[config.mk]
export PLATFORM = ihp-sg13g2
export DESIGN_NAME = cpu_run_controller
export DESIGN_NICKNAME = d
export VERILOG_FILES = /design/src/rtl/cpu_test_pkg.sv /design/src/rtl/pc_halt_detector.sv /design/src/rtl/cpu_run_controller.sv
export SDC_FILE = /design/constraint.sdc
export NUM_CORES = 1
export LEC_CHECK = 0
export BUFFER_PORTS_ARGS = -buffer_cell sg13g2_buf_4
export CAP_MARGIN = 20
export CORE_MARGIN = 24
export CORE_UTILIZATION = 45
export CTS_CLUSTER_SIZE = 8
export DETAILED_ROUTE_END_ITERATION = 12
export PLACE_DENSITY_LB_ADDON = 0.1
export REMOVE_ABC_BUFFERS = 1
export SLEW_MARGIN = 20
export SYNTH_ARGS = -nofsm -noshare
export SYNTH_HDL_FRONTEND = slang
export SYNTH_SLANG_ARGS = --single-unit
export TNS_END_PERCENT = 20
[constraint.sdc]
create_clock -name clk -period 3.4 [get_ports clk]
set_input_delay 0.51 -clock clk [delete_from_list [all_inputs] [get_ports clk]]
set_output_delay 0.51 -clock clk [all_outputs]
set_load 0.01 [all_outputs]
[src/rtl/cpu_test_pkg.sv]
// cpu_test_pkg: shared state encoding and default parameters for the CPU run controller
package cpu_test_pkg;

  typedef enum logic [2:0] {
    IDLE,
    RST,
    RUN,
    HALT,
    TMO
  } state_e;

  localparam int DEF_PC_W         = 32;
  localparam int DEF_CNT_W        = 32;
  localparam int DEF_RESET_CYCLES = 2;
  localparam int DEF_HALT_REPEATS = 4;
  localparam int DEF_TIMEOUT      = 100000;

endpackage

[src/rtl/pc_halt_detector.sv]
// pc_halt_detector: flags a self-loop once the same fetch PC repeats HALT_REPEATS times in a row
module pc_halt_detector
  import cpu_test_pkg::*;
#(
  parameter int PC_W         = DEF_PC_W,
  parameter int HALT_REPEATS = DEF_HALT_REPEATS
) (
  input  logic            clk,
  input  logic            reset,
  input  logic            clear,
  input  logic            pc_valid,
  input  logic [PC_W-1:0] pc,
  output logic            halt
);

  localparam int REP_W = $clog2(HALT_REPEATS + 1);

  logic [PC_W-1:0]  last_pc_q;
  logic [REP_W-1:0] rep_q;
  logic             first_q;
  logic             hit;

  // The first fetch after a clear only loads last_pc, so a stale PC can never count as a repeat
  assign hit  = pc_valid && !first_q && pc == last_pc_q;
  assign halt = hit && rep_q == REP_W'(HALT_REPEATS - 1);

  // Track the current PC and how many consecutive times it has been fetched again
  always_ff @(posedge clk or posedge reset) begin
    if (reset) begin
      last_pc_q <= '0;
      rep_q     <= '0;
      first_q   <= 1'b1;
    end else if (clear) begin
      rep_q     <= '0;
      first_q   <= 1'b1;
    end else if (pc_valid) begin
      rep_q     <= hit ? rep_q + REP_W'(1) : '0;
      last_pc_q <= pc;
      first_q   <= 1'b0;
    end
  end

endmodule

[src/rtl/cpu_run_controller.sv]
// cpu_run_controller: holds the CPU in reset, releases it on start, counts the run and ends it on halt or timeout
module cpu_run_controller
  import cpu_test_pkg::*;
#(
  parameter int PC_W         = DEF_PC_W,
  parameter int CNT_W        = DEF_CNT_W,
  parameter int RESET_CYCLES = DEF_RESET_CYCLES,
  parameter int HALT_REPEATS = DEF_HALT_REPEATS,
  parameter int TIMEOUT      = DEF_TIMEOUT
) (
  input  logic             clk,
  input  logic             reset,
  input  logic             start,
  input  logic             pc_valid,
  input  logic [PC_W-1:0]  pc,
  output logic             cpu_reset,
  output logic             running,
  output logic             done,
  output logic             timeout,
  output logic [CNT_W-1:0] cycle_count,
  output logic [CNT_W-1:0] instr_count
);

  state_e           state_q, state_d;
  logic [CNT_W-1:0] rcnt_q, rcnt_d;
  logic [CNT_W-1:0] cyc_q, cyc_d;
  logic [CNT_W-1:0] ins_q, ins_d;
  logic             cpu_reset_q, running_q, done_q, timeout_q;
  logic             fetch, clear, halt;

  // Only fetches during RUN are observed; start is honoured only from the resting states
  assign fetch = pc_valid && state_q == RUN;
  assign clear = start && (state_q == IDLE || state_q == HALT || state_q == TMO);

  pc_halt_detector #(
    .PC_W        (PC_W),
    .HALT_REPEATS(HALT_REPEATS)
  ) u_halt (
    .clk     (clk),
    .reset   (reset),
    .clear   (clear),
    .pc_valid(fetch),
    .pc      (pc),
    .halt    (halt)
  );

  // Next-state logic: sequencing, reset down-counter and saturating run counters
  always_comb begin
    state_d = state_q;
    rcnt_d  = rcnt_q;
    cyc_d   = cyc_q;
    ins_d   = ins_q;
    case (state_q)
      IDLE, HALT, TMO: begin
        if (start) begin
          state_d = RST;
          rcnt_d  = CNT_W'(RESET_CYCLES - 1);
          cyc_d   = '0;
          ins_d   = '0;
        end
      end
      RST: begin
        if (rcnt_q == '0) state_d = RUN;
        else rcnt_d = rcnt_q - CNT_W'(1);
      end
      RUN: begin
        cyc_d = cyc_q + CNT_W'(~&cyc_q);
        ins_d = fetch ? ins_q + CNT_W'(~&ins_q) : ins_q;
        if (halt) state_d = HALT;
        else if (cyc_q == CNT_W'(TIMEOUT - 1)) state_d = TMO;
      end
      default: state_d = IDLE;
    endcase
  end

  // State, counters and status flags; flags decode the next state so outputs stay registered
  always_ff @(posedge clk or posedge reset) begin
    if (reset) begin
      state_q     <= IDLE;
      rcnt_q      <= '0;
      cyc_q       <= '0;
      ins_q       <= '0;
      cpu_reset_q <= 1'b1;
      running_q   <= 1'b0;
      done_q      <= 1'b0;
      timeout_q   <= 1'b0;
    end else begin
      state_q     <= state_d;
      rcnt_q      <= rcnt_d;
      cyc_q       <= cyc_d;
      ins_q       <= ins_d;
      cpu_reset_q <= state_d != RUN;
      running_q   <= state_d == RUN;
      done_q      <= state_d == HALT;
      timeout_q   <= state_d == TMO;
    end
  end

  assign cpu_reset   = cpu_reset_q;
  assign running     = running_q;
  assign done        = done_q;
  assign timeout     = timeout_q;
  assign cycle_count = cyc_q;
  assign instr_count = ins_q;

endmodule

==> flow_metrics.tcl, run 1 <==
set metrics [dict create \
    outcome "finished, violations left" \
    violations "fanout limit" \
    p_sw_share_pct 17.1 \
    hold_viol 0 \
    finalSetupViolCount 0 \
    ctsRootBufferMaster "buf_8" \
    crit_fanout 8 \
    hpwl_mm 21.7 \
    avgSynthCellArea_um2 16.9 \
    skew_ns 0.00841 \
    start_util_pct 46.7 \
    clockBufferDepth 3 \
    fp-row-count 45 \
    intPower_uw 3860 \
    cts.htree.levels 5 \
    p_switching_uw 797 \
    cts-resized-gates 0 \
    pwr-share-seq_pct 52.2 \
    dp.cells 928 \
    fanout_violations 1 \
    synthFlopType "dfrbpq_1" \
    synth_area_mm2 0.0140 \
    hold_path.class "flop to flop" \
    drtAntennaViolNets 0 \
    max-slew-margin-rel_pct 83.7 \
    viasPerCell 6.51 \
    cts_buffers 49 \
    p_comb_share_pct 5.1 \
    synth_seq_cells 138 \
    yosys_warnings 1 \
    place_congestion 0.533 \
    boundaryPins 104 \
    cts_tree "done" \
    vdd_drop_max_uv 7030 \
    cts.sinks 138 \
    die_y_um 224 \
    drc 0 \
    grt_antenna_before_repair 0 \
    portBuffers 103 \
    grt_overflow 0 \
    ctsHoldBuffers 0 \
    cts_setup_buffers 0 \
    drt_iter0_drc 274 \
    drt_first_pass_iters 4 \
    die_x_um 224 \
    n_antenna_cell 0 \
    path_common_cell "buf_1" \
    rsz0062_at_grt "false" \
    critPathTopFamily "buffers and inverters" \
    coreArea_mm2 0.0299 \
    startpoint_type "flop" \
    wl_mm 28.1 \
    critical_path.max_stage_delay_ns 0.26 \
    worst-setup-path-type "flop to flop" \
    yosysUniqueCellTypes 32 \
    yosysMostFrequentCell "dfrbpq_1" \
    arrival_ns 2.13 \
    track_usage_pct 7.45 \
    p_per_area_mw_per_mm2 277 \
    power.leakage_uw 0.932 \
    synth_top_cell_by_area "dfrbpq_1" \
    final_cell_count_no_fill 987 \
    grt_max_degree 17 \
    nets 1015 \
    fmax_mhz 530 \
    clk_pin_slew_ns 0.02 \
    dr_total_vias 6425 \
    grt_pass1_wl_mm 44.9 \
    clock_latency_ns 0.37 \
    synthTopCellsByCount "dfrbpq_1, nand2_1, o21ai_1" \
    tightest_slew_ns 0.408 \
    nWellTaps 0 \
    drv_slew 0 \
    drive_above_1_share_pct 16.9 \
    critical_path_required_ns 3.64 \
    crit_buf_inv 4 \
    yosys-top-cells-area "dfrbpq_1, mux2_1, o21ai_1, nand2_1, xor2_1" \
    period_minus_slack_ns 1.89 \
    ys_seq_area_share_pct 48.5 \
    critPathSlowestCell "buf_1" \
    grt_pass1_vias 6790 \
    crit_chain "nor2b_1, and3_1, buf_1, buf_1, buf_1, buf_1, mux2_1" \
    tns_ns 0 \
    wire_per_inst_um 28.5 \
    clockPowerShare_pct 42.7 \
    crit_path_end_kind "flop" \
    synth_top_area_share_pct 48.5 \
    reg2reg_slack_ns 1.51 \
    dieArea_mm2 0.0502 \
    fillers 1587 \
    syn2layout_area_growth_pct 20.7 \
    drv_cap 0 \
    syn_inst 825 \
    finalCritPeriodShare_pct 55.4 \
]
placed cells by master (no fill, tap or decap), drive strengths merged:
cell / n
inv: 46
o21ai: 69
and2: 26
nand3b: 4
or3: 8
and3: 12
a21o: 20
nand2: 72
mux2: 56
or4: 12
dfrbpq: 138
a22oi: 5
xnor2: 4
nor2b: 4
nand4: 24
xor2: 33
nor3: 28
nor4: 33
a21oi: 49
nand3: 43
nand2b: 15
and4: 18
buf: 212
nor2: 49
or2: 7
worst paths after layout:
| kind | from | endpoint | cells after the start |
|---|---|---|---|
| hold / removal | rcnt_q[31] | rcnt_q[31] | 1 |
| setup / recovery | state_q[1] | u_halt.last_pc_q[13] | 7 |
| setup reg to reg | state_q[1] | u_halt.last_pc_q[13] | 7 |
| min in group asynchronous | reset | u_halt.last_pc_q[15] | 2 |
| max in group asynchronous | reset | cycle_count[21] | 6 |
| hold reg to reg | rcnt_q[31] | rcnt_q[31] | 1 |
power by group through the flow:
| stage | Sequential (µW) | Combinational [µW] | Clock (µW) |
|---|---|---|---|
| final | 2430 | 239 | 1990 |
| after global routing | 2440 | 267 | 2100 |
| after CTS | 2430 | 240 | 2010 |
| after detailed placement | 2450 | 239 | 0 |
| after global placement | 2440 | 232 | 0 |
| after floorplan | 2440 | 145 | 0 |
registers in the layout (all words and copies together) (netlist names):
signal	cells
running	1
cycle_count	32
u_halt.first_q	1
done	1
rcnt_q	32
u_halt.last_pc_q	32
cpu_reset	1
state_q	3
instr_count	32
u_halt.rep_q	3
metrics by stage:
step	hold WS, ns	worst slack [ns]	utilization [%]	total power [µW]	cell area [µm²]
finish	0.287	1.51	56.4	4660	16800
global placement	0.277	1.51	51.2	2670	15300
detailed placement	0.283	1.39	51.2	2690	15300
floorplan	0.265	0.326	-	2590	13400
global route	0.305	1.36	56.4	4810	16800
CTS	0.289	1.50	56.4	4680	16800
layer usage:
layer | wire, µm | GRT usage, %
Metal5 | 0 | 0
Metal4 | 528 | 0.0690
Metal3 | 13100 | 12.3
Metal2 | 14500 | 18.0
kinds of logic after synthesis:
kind of cell | synth area share (%)
XOR/XNOR | 3.85
AO/OA/AOI/OAI | 10.0
AND/OR/NAND/NOR | 24.7
multiplexers | 7.28
buffers and inverters | 5.68
flip-flops | 48.5
final cells by class:
type / count / area (µm²) / area share [%]
Inverter: 36 / 196 / 1.16
Clock inverter: 10 / 54.4 / 0.323
Sequential cell: 138 / 6760 / 40.1
Multi-Input combinational cell: 591 / 6400 / 38.0
Clock buffer: 49 / 1500 / 8.93
Timing Repair Buffer: 163 / 1930 / 11.5
No activity file was read; power rests on OpenSTA's default activity.
==> run 2, diff against run 1 <==
Clock period 3.4 ns to 1.6 ns, I/O delays scaled along.
==> run 2 against run 1 <==
Compared with the run above: the flow still finishes with violations (fanout limit); critical path type unchanged; die area unchanged; hold slack got worse by 0.21 ns; final area rose by 4.1%; via count rose by 4.7%; fmax up 23%; clock power is 110% higher.
==> flow_metrics.tcl, run 2 (same netlist as run 1, synthesis figures left out) <==
set metrics [dict create \
    min_path_cells 2 \
    nWellTaps 0 \
    track_usage_pct 7.66 \
    coreArea_mm2 0.0299 \
    cts.sinks 138 \
    nets 1083 \
    drive_above_1_share_pct 18.3 \
    arrival_ns 1.78 \
    power.leakage_uw 0.899 \
    final_cell_mix "dfrbpq_1, buf_4, buf_1, nand2_1, o21ai_1" \
    place_congestion 0.529 \
    finalCritPeriodShare_pct 96.0 \
    min_to "u_halt.last_pc_q[12]" \
    drv_slew 0 \
    crit_path_end_kind "flop" \
    p_comb_share_pct 5.8 \
    p_switching_uw 1720 \
    rr_endpoint "rcnt_q[13]" \
    drv_cap 0 \
    grt_pass1_wl_mm 45.7 \
    start_util_pct 46.7 \
    crit_fanout 8 \
    rsz0062_at_grt "true" \
    dr_total_vias 6730 \
    grt_pass1_vias 6863 \
    cts_tree "done" \
    reg2reg_depth 7 \
    finalSetupViolCount 0 \
    clk_pin_slew_ns 0.03 \
    clockPowerShare_pct 42.6 \
    hold_path.class "primary input to flop" \
    boundaryPins 104 \
    pwr-share-seq_pct 51.7 \
    ctsRootBufferMaster "buf_8" \
    cts_buffers 49 \
    grt_max_degree 17 \
    violations "fanout limit" \
    grt_overflow 0 \
    wl_metal3_mm 13.4 \
    dieArea_mm2 0.0502 \
    fillers 1556 \
    fin_area_mm2 0.0175 \
    drt_first_pass_iters 4 \
    fp-row-count 45 \
    outcome "finished, violations left" \
    hold_viol 0 \
    startpoint_type "flop" \
    hpwl_mm 22.7 \
    reg2reg_slack_ns 0.06 \
    tightest_slew_ns 0.377 \
    portBuffers 103 \
    drtAntennaViolNets 0 \
    n_antenna_cell 0 \
    drc 0 \
    grt_antenna_before_repair 0 \
    critical_path_required_ns 1.85 \
    clockBufferDepth 3 \
    clock_latency_ns 0.37 \
    wl_metal4_um 782 \
    syn2layout_area_growth_pct 25.7 \
    fmax_mhz 651 \
    drt_iter0_drc 353 \
    viasPerCell 6.38 \
    period_minus_slack_ns 1.54 \
    reg2reg_from "rcnt_q[16]" \
    die_x_um 224 \
    p_sw_share_pct 17.2 \
    intPower_uw 8240 \
    worst-setup-path-type "flop to flop" \
    cts.htree.levels 5 \
    skew_ns 0.00702 \
    final_common_cell "dfrbpq_1" \
    hold_start "pc[12]" \
    wire_per_inst_um 27.6 \
    wl_mm 29.1 \
    max-slew-margin-rel_pct 85.0 \
    vdd_drop_max_uv 10300 \
    die_y_um 224 \
    ctsHoldBuffers 0 \
    placed_area_mm2 0.0159 \
    routedLengthmetal2_mm 14.9 \
    fanout_violations 1 \
    hold_ws_ns 0.0720 \
    p_per_area_mw_per_mm2 568 \
    crit_start "rcnt_q[16]" \
]
-- run 2: changes by cell type in the layout (fill, tap and decap cells not counted) --
cell     before  now
nor4_1       27   25
buf_4       103  106
buf_8        33   41
nor2b_2       0    1
buf_1        59  104
nor4_2        6    8
nor2b_1       4    3
buf_2         1   13
-- run 2: area by class of cell --
cell class	instances	area, µm²	area share (%)
Inverter	36	196	1.12
Sequential cell	138	6760	38.5
Clock inverter	10	54.4	0.310
Clock buffer	49	1500	8.58
Timing Repair Buffer	231	2600	14.8
Multi-Input combinational cell	591	6420	36.6
-- run 2: stage by stage --
step / total power (µW) / TNS [ns] / utilization (%) / std cells / setup WS (ns)
after floorplan: 5500 / -173.30 / - / 765 / -1.20
after global placement: 5730 / 0 / 53.3 / 993 / 0.00880
after detailed placement: 5750 / -0.0176 / 53.3 / 995 / -0.0176
after CTS: 10000 / 0 / 58.6 / 1054 / 0.0600
after global routing: 10300 / -0.0521 / 58.7 / 1055 / -0.0180
final: 9960 / 0 / 58.7 / 1055 / 0.0636
-- run 2: worst max-delay path by stage --
stage               depth (start not counted)         end
finish                                      7  rcnt_q[13]
global route                                7  rcnt_q[13]
CTS                                         7  state_q[1]
detailed placement                          8  state_q[1]
global placement                            8  state_q[1]
floorplan                                   1   cpu_reset
-- run 2: worst max-delay path: stages, from the launching register on --
cell and delay, ns:
dfrbpq_1 0.22, or4_1 0.28, or4_1 0.25, nor4_2 0.19, nand2b_1 0.15, buf_2 0.15, a21o_1 0.09, mux2_1 0.09
-- run 2: timing repair --
| action | in CTS | in global routing |
|---|---|---|
| setup endpoints to repair | 0 | 23 |
| setup buffers | 0 | 1 |
| gates resized for setup | 0 | 7 |
-- run 2: power by group through the flow --
stage | logic [µW] | clock network, µW | registers, µW
2_1_floorplan | 308 | 0 | 5190
5_1_grt | 639 | 4450 | 5170
4_1_cts | 573 | 4280 | 5140
3_5_place_dp | 569 | 0 | 5180
6_report | 575 | 4240 | 5150
3_3_place_gp | 556 | 0 | 5170
-- run 2: layer usage --
layer / vias up / global-route usage [%] / share of wire, %
Metal5: - / 0 / 0.010
Metal2: 3101 / 18.4 / 51
Metal3: 149 / 12.7 / 46
Metal4: 2 / 0.0776 / 2.7
Metal1: 3478 / - / -
==> run 3, diff against run 2 <==
Settings changed: BUFFER_PORTS_ARGS -buffer_cell sg13g2_buf_4 to default, CORE_UTILIZATION 45 to 25, DONT_BUFFER_PORTS from default to 1.
==> run 3 against run 2 <==
Compared with the run above: the flow still finishes with violations (fanout limit); total power increased by 1.0%; final area decreased by 3.2%; global-route usage decreased by 1.8 points; clock-buffer cell count unchanged; clock skew about the same; first-iteration DRC count decreased by 3.1%; fmax increased by 4.3%; critical endpoint is now cycle_count[26].
==> flow_metrics.tcl, run 3 (same netlist as run 1, synthesis figures left out) <==
set metrics [dict create \
    drt_iter0_drc 342 \
    clock_latency_ns 0.37 \
    drtAntennaViolNets 0 \
    wl_metal4_um 631 \
    critPathSlowestCell "dfrbpq_1" \
    hold_viol 0 \
    wl_metal3_mm 17.2 \
    clk_pin_slew_ns 0.03 \
    drv_cap 0 \
    fp-row-count 61 \
    worst-setup-path-type "flop to flop" \
    routedLengthmetal2_mm 17.8 \
    syn2layout_area_growth_pct 21.7 \
    drv_slew 0 \
    fillers 3617 \
    fanout_violations 1 \
    hold_ws_ns 0.0502 \
    drc 0 \
    ctsRootBufferMaster "buf_8" \
    grt_max_degree 17 \
    dieArea_mm2 0.0808 \
    boundaryPins 104 \
    grt_overflow 0 \
    rsz0062_at_grt "true" \
    placed_area_mm2 0.0148 \
    highest_layer "Metal4" \
    violations "fanout limit" \
    hold_path.class "primary input to flop" \
    outcome "finished, violations left" \
    post-route-util_pct 31.2 \
    regArea_mm2 0.00676 \
    fmax_mhz 679 \
    grt_pass1_wl_mm 54.1 \
    fin_area_mm2 0.0170 \
    nets 1075 \
    track_usage_pct 5.84 \
    max-slew-margin-rel_pct 88.0 \
    crit_path_end_kind "flop" \
    hpwl_mm 27.1 \
    cts_tree "done" \
    drive_above_1_share_pct 9.74 \
    period_minus_slack_ns 1.47 \
    clockBufferDepth 3 \
    coreArea_mm2 0.0545 \
    tightest_slew_ns 0.300 \
    portBuffers 0 \
    crit_chain "and3_1, nand4_1, buf_1, nor4_2, buf_2, a21oi_1, mux2_1" \
    dr_total_vias 6784 \
    drt_first_pass_iters 5 \
    die_y_um 284 \
    arrival_ns 1.72 \
    wl_mm 35.6 \
    place_congestion 0.526 \
    finalSetupViolCount 0 \
    tns_ns 0 \
    skew_ns 0.00674 \
    final_cell_mix "buf_1, dfrbpq_1, nand2_1, o21ai_1, mux2_1" \
    cts.htree.levels 5 \
    startpoint_type "flop" \
    viasPerCell 6.48 \
    n_antenna_cell 0 \
    grt_pass1_vias 7210 \
    power.leakage_uw 2.43 \
    cts.sinks 138 \
    die_x_um 284 \
    critical_path_required_ns 1.85 \
    grt_antenna_before_repair 0 \
    finalCritPeriodShare_pct 92.1 \
    final_common_cell "buf_1" \
    start_util_pct 25.6 \
    nWellTaps 0 \
    p_per_area_mw_per_mm2 593 \
    crit_fanout 7 \
    cts_buffers 49 \
    multiInputGateArea_mm2 0.00644 \
    critical_path.max_stage_delay_ns 0.27 \
    vdd_drop_max_uv 6600 \
    wire_per_inst_um 34.0 \
]
==> run 3: changes by cell type in the layout (fill, tap and decap cells not counted), sizes merged <==
cell,change
dlygate4sd3,+32
buf,-40
==> run 3: worst max-delay path, delay by kind of cell (launching register included) <==
kind / cells / cell delay (ns)
AOI/OAI and AO/OA: 1 / 0.08
DFF: 1 / 0.27
and+or+nand+nor: 3 / 0.57
muxes: 1 / 0.13
buffers and inverters: 2 / 0.31
==> run 3: worst paths after layout <==
kind / startpoint / to / slack, ns / cells after the start
setup / recovery: cycle_count[22] / cycle_count[26] / 0.13 / 7
hold / removal: start / state_q[2] / 0.05 / 3
setup reg to reg: cycle_count[22] / cycle_count[26] / 0.13 / 7
hold reg to reg: rcnt_q[31] / rcnt_q[31] / 0.29 / 1
max in group asynchronous: reset / instr_count[0] / 0.89 / 4
min in group asynchronous: reset / u_halt.last_pc_q[30] / 0.15 / 1
==> run 3: area by class of cell <==
cell class	count	area share [%]
Clock buffer	49	8.86
Clock inverter	10	0.321
Inverter	36	1.15
Multi-Input combinational cell	591	37.9
Sequential cell	138	39.8
Timing Repair Buffer	223	11.9
==> run 3: repair_timing <==
action	in CTS	in global routing
resized for setup	1	6
pin swaps	0	3
endpoints found under the hold margin	32	0
setup endpoints to repair	1	43
hold buffers	32	0
gates cloned	0	0
setup buffers	0	4
==> run 3: power breakdown <==
part           internal [µW]  switching (µW)
registers               4990             133
clock network           2980            1330
logic                    274             345
total                   8250            1810
==> run 3: per-layer routing <==
metal / vias up / track usage, %
Metal4: 0 / 0.0106
Metal1: 3461 / -
Metal2: 3209 / 13.4
Metal3: 114 / 10.3
Metal5: - / 0
==> run 3: through the flow <==
stage	setup WS, ns	total power (µW)	instances
2_1_floorplan	-1.20	5500	765
3_3_place_gp	0.0498	5700	952
3_5_place_dp	0.00712	5710	952
4_1_cts	0.0455	10100	1043
5_1_grt	-0.00899	10400	1047
6_report	0.127	10100	1047
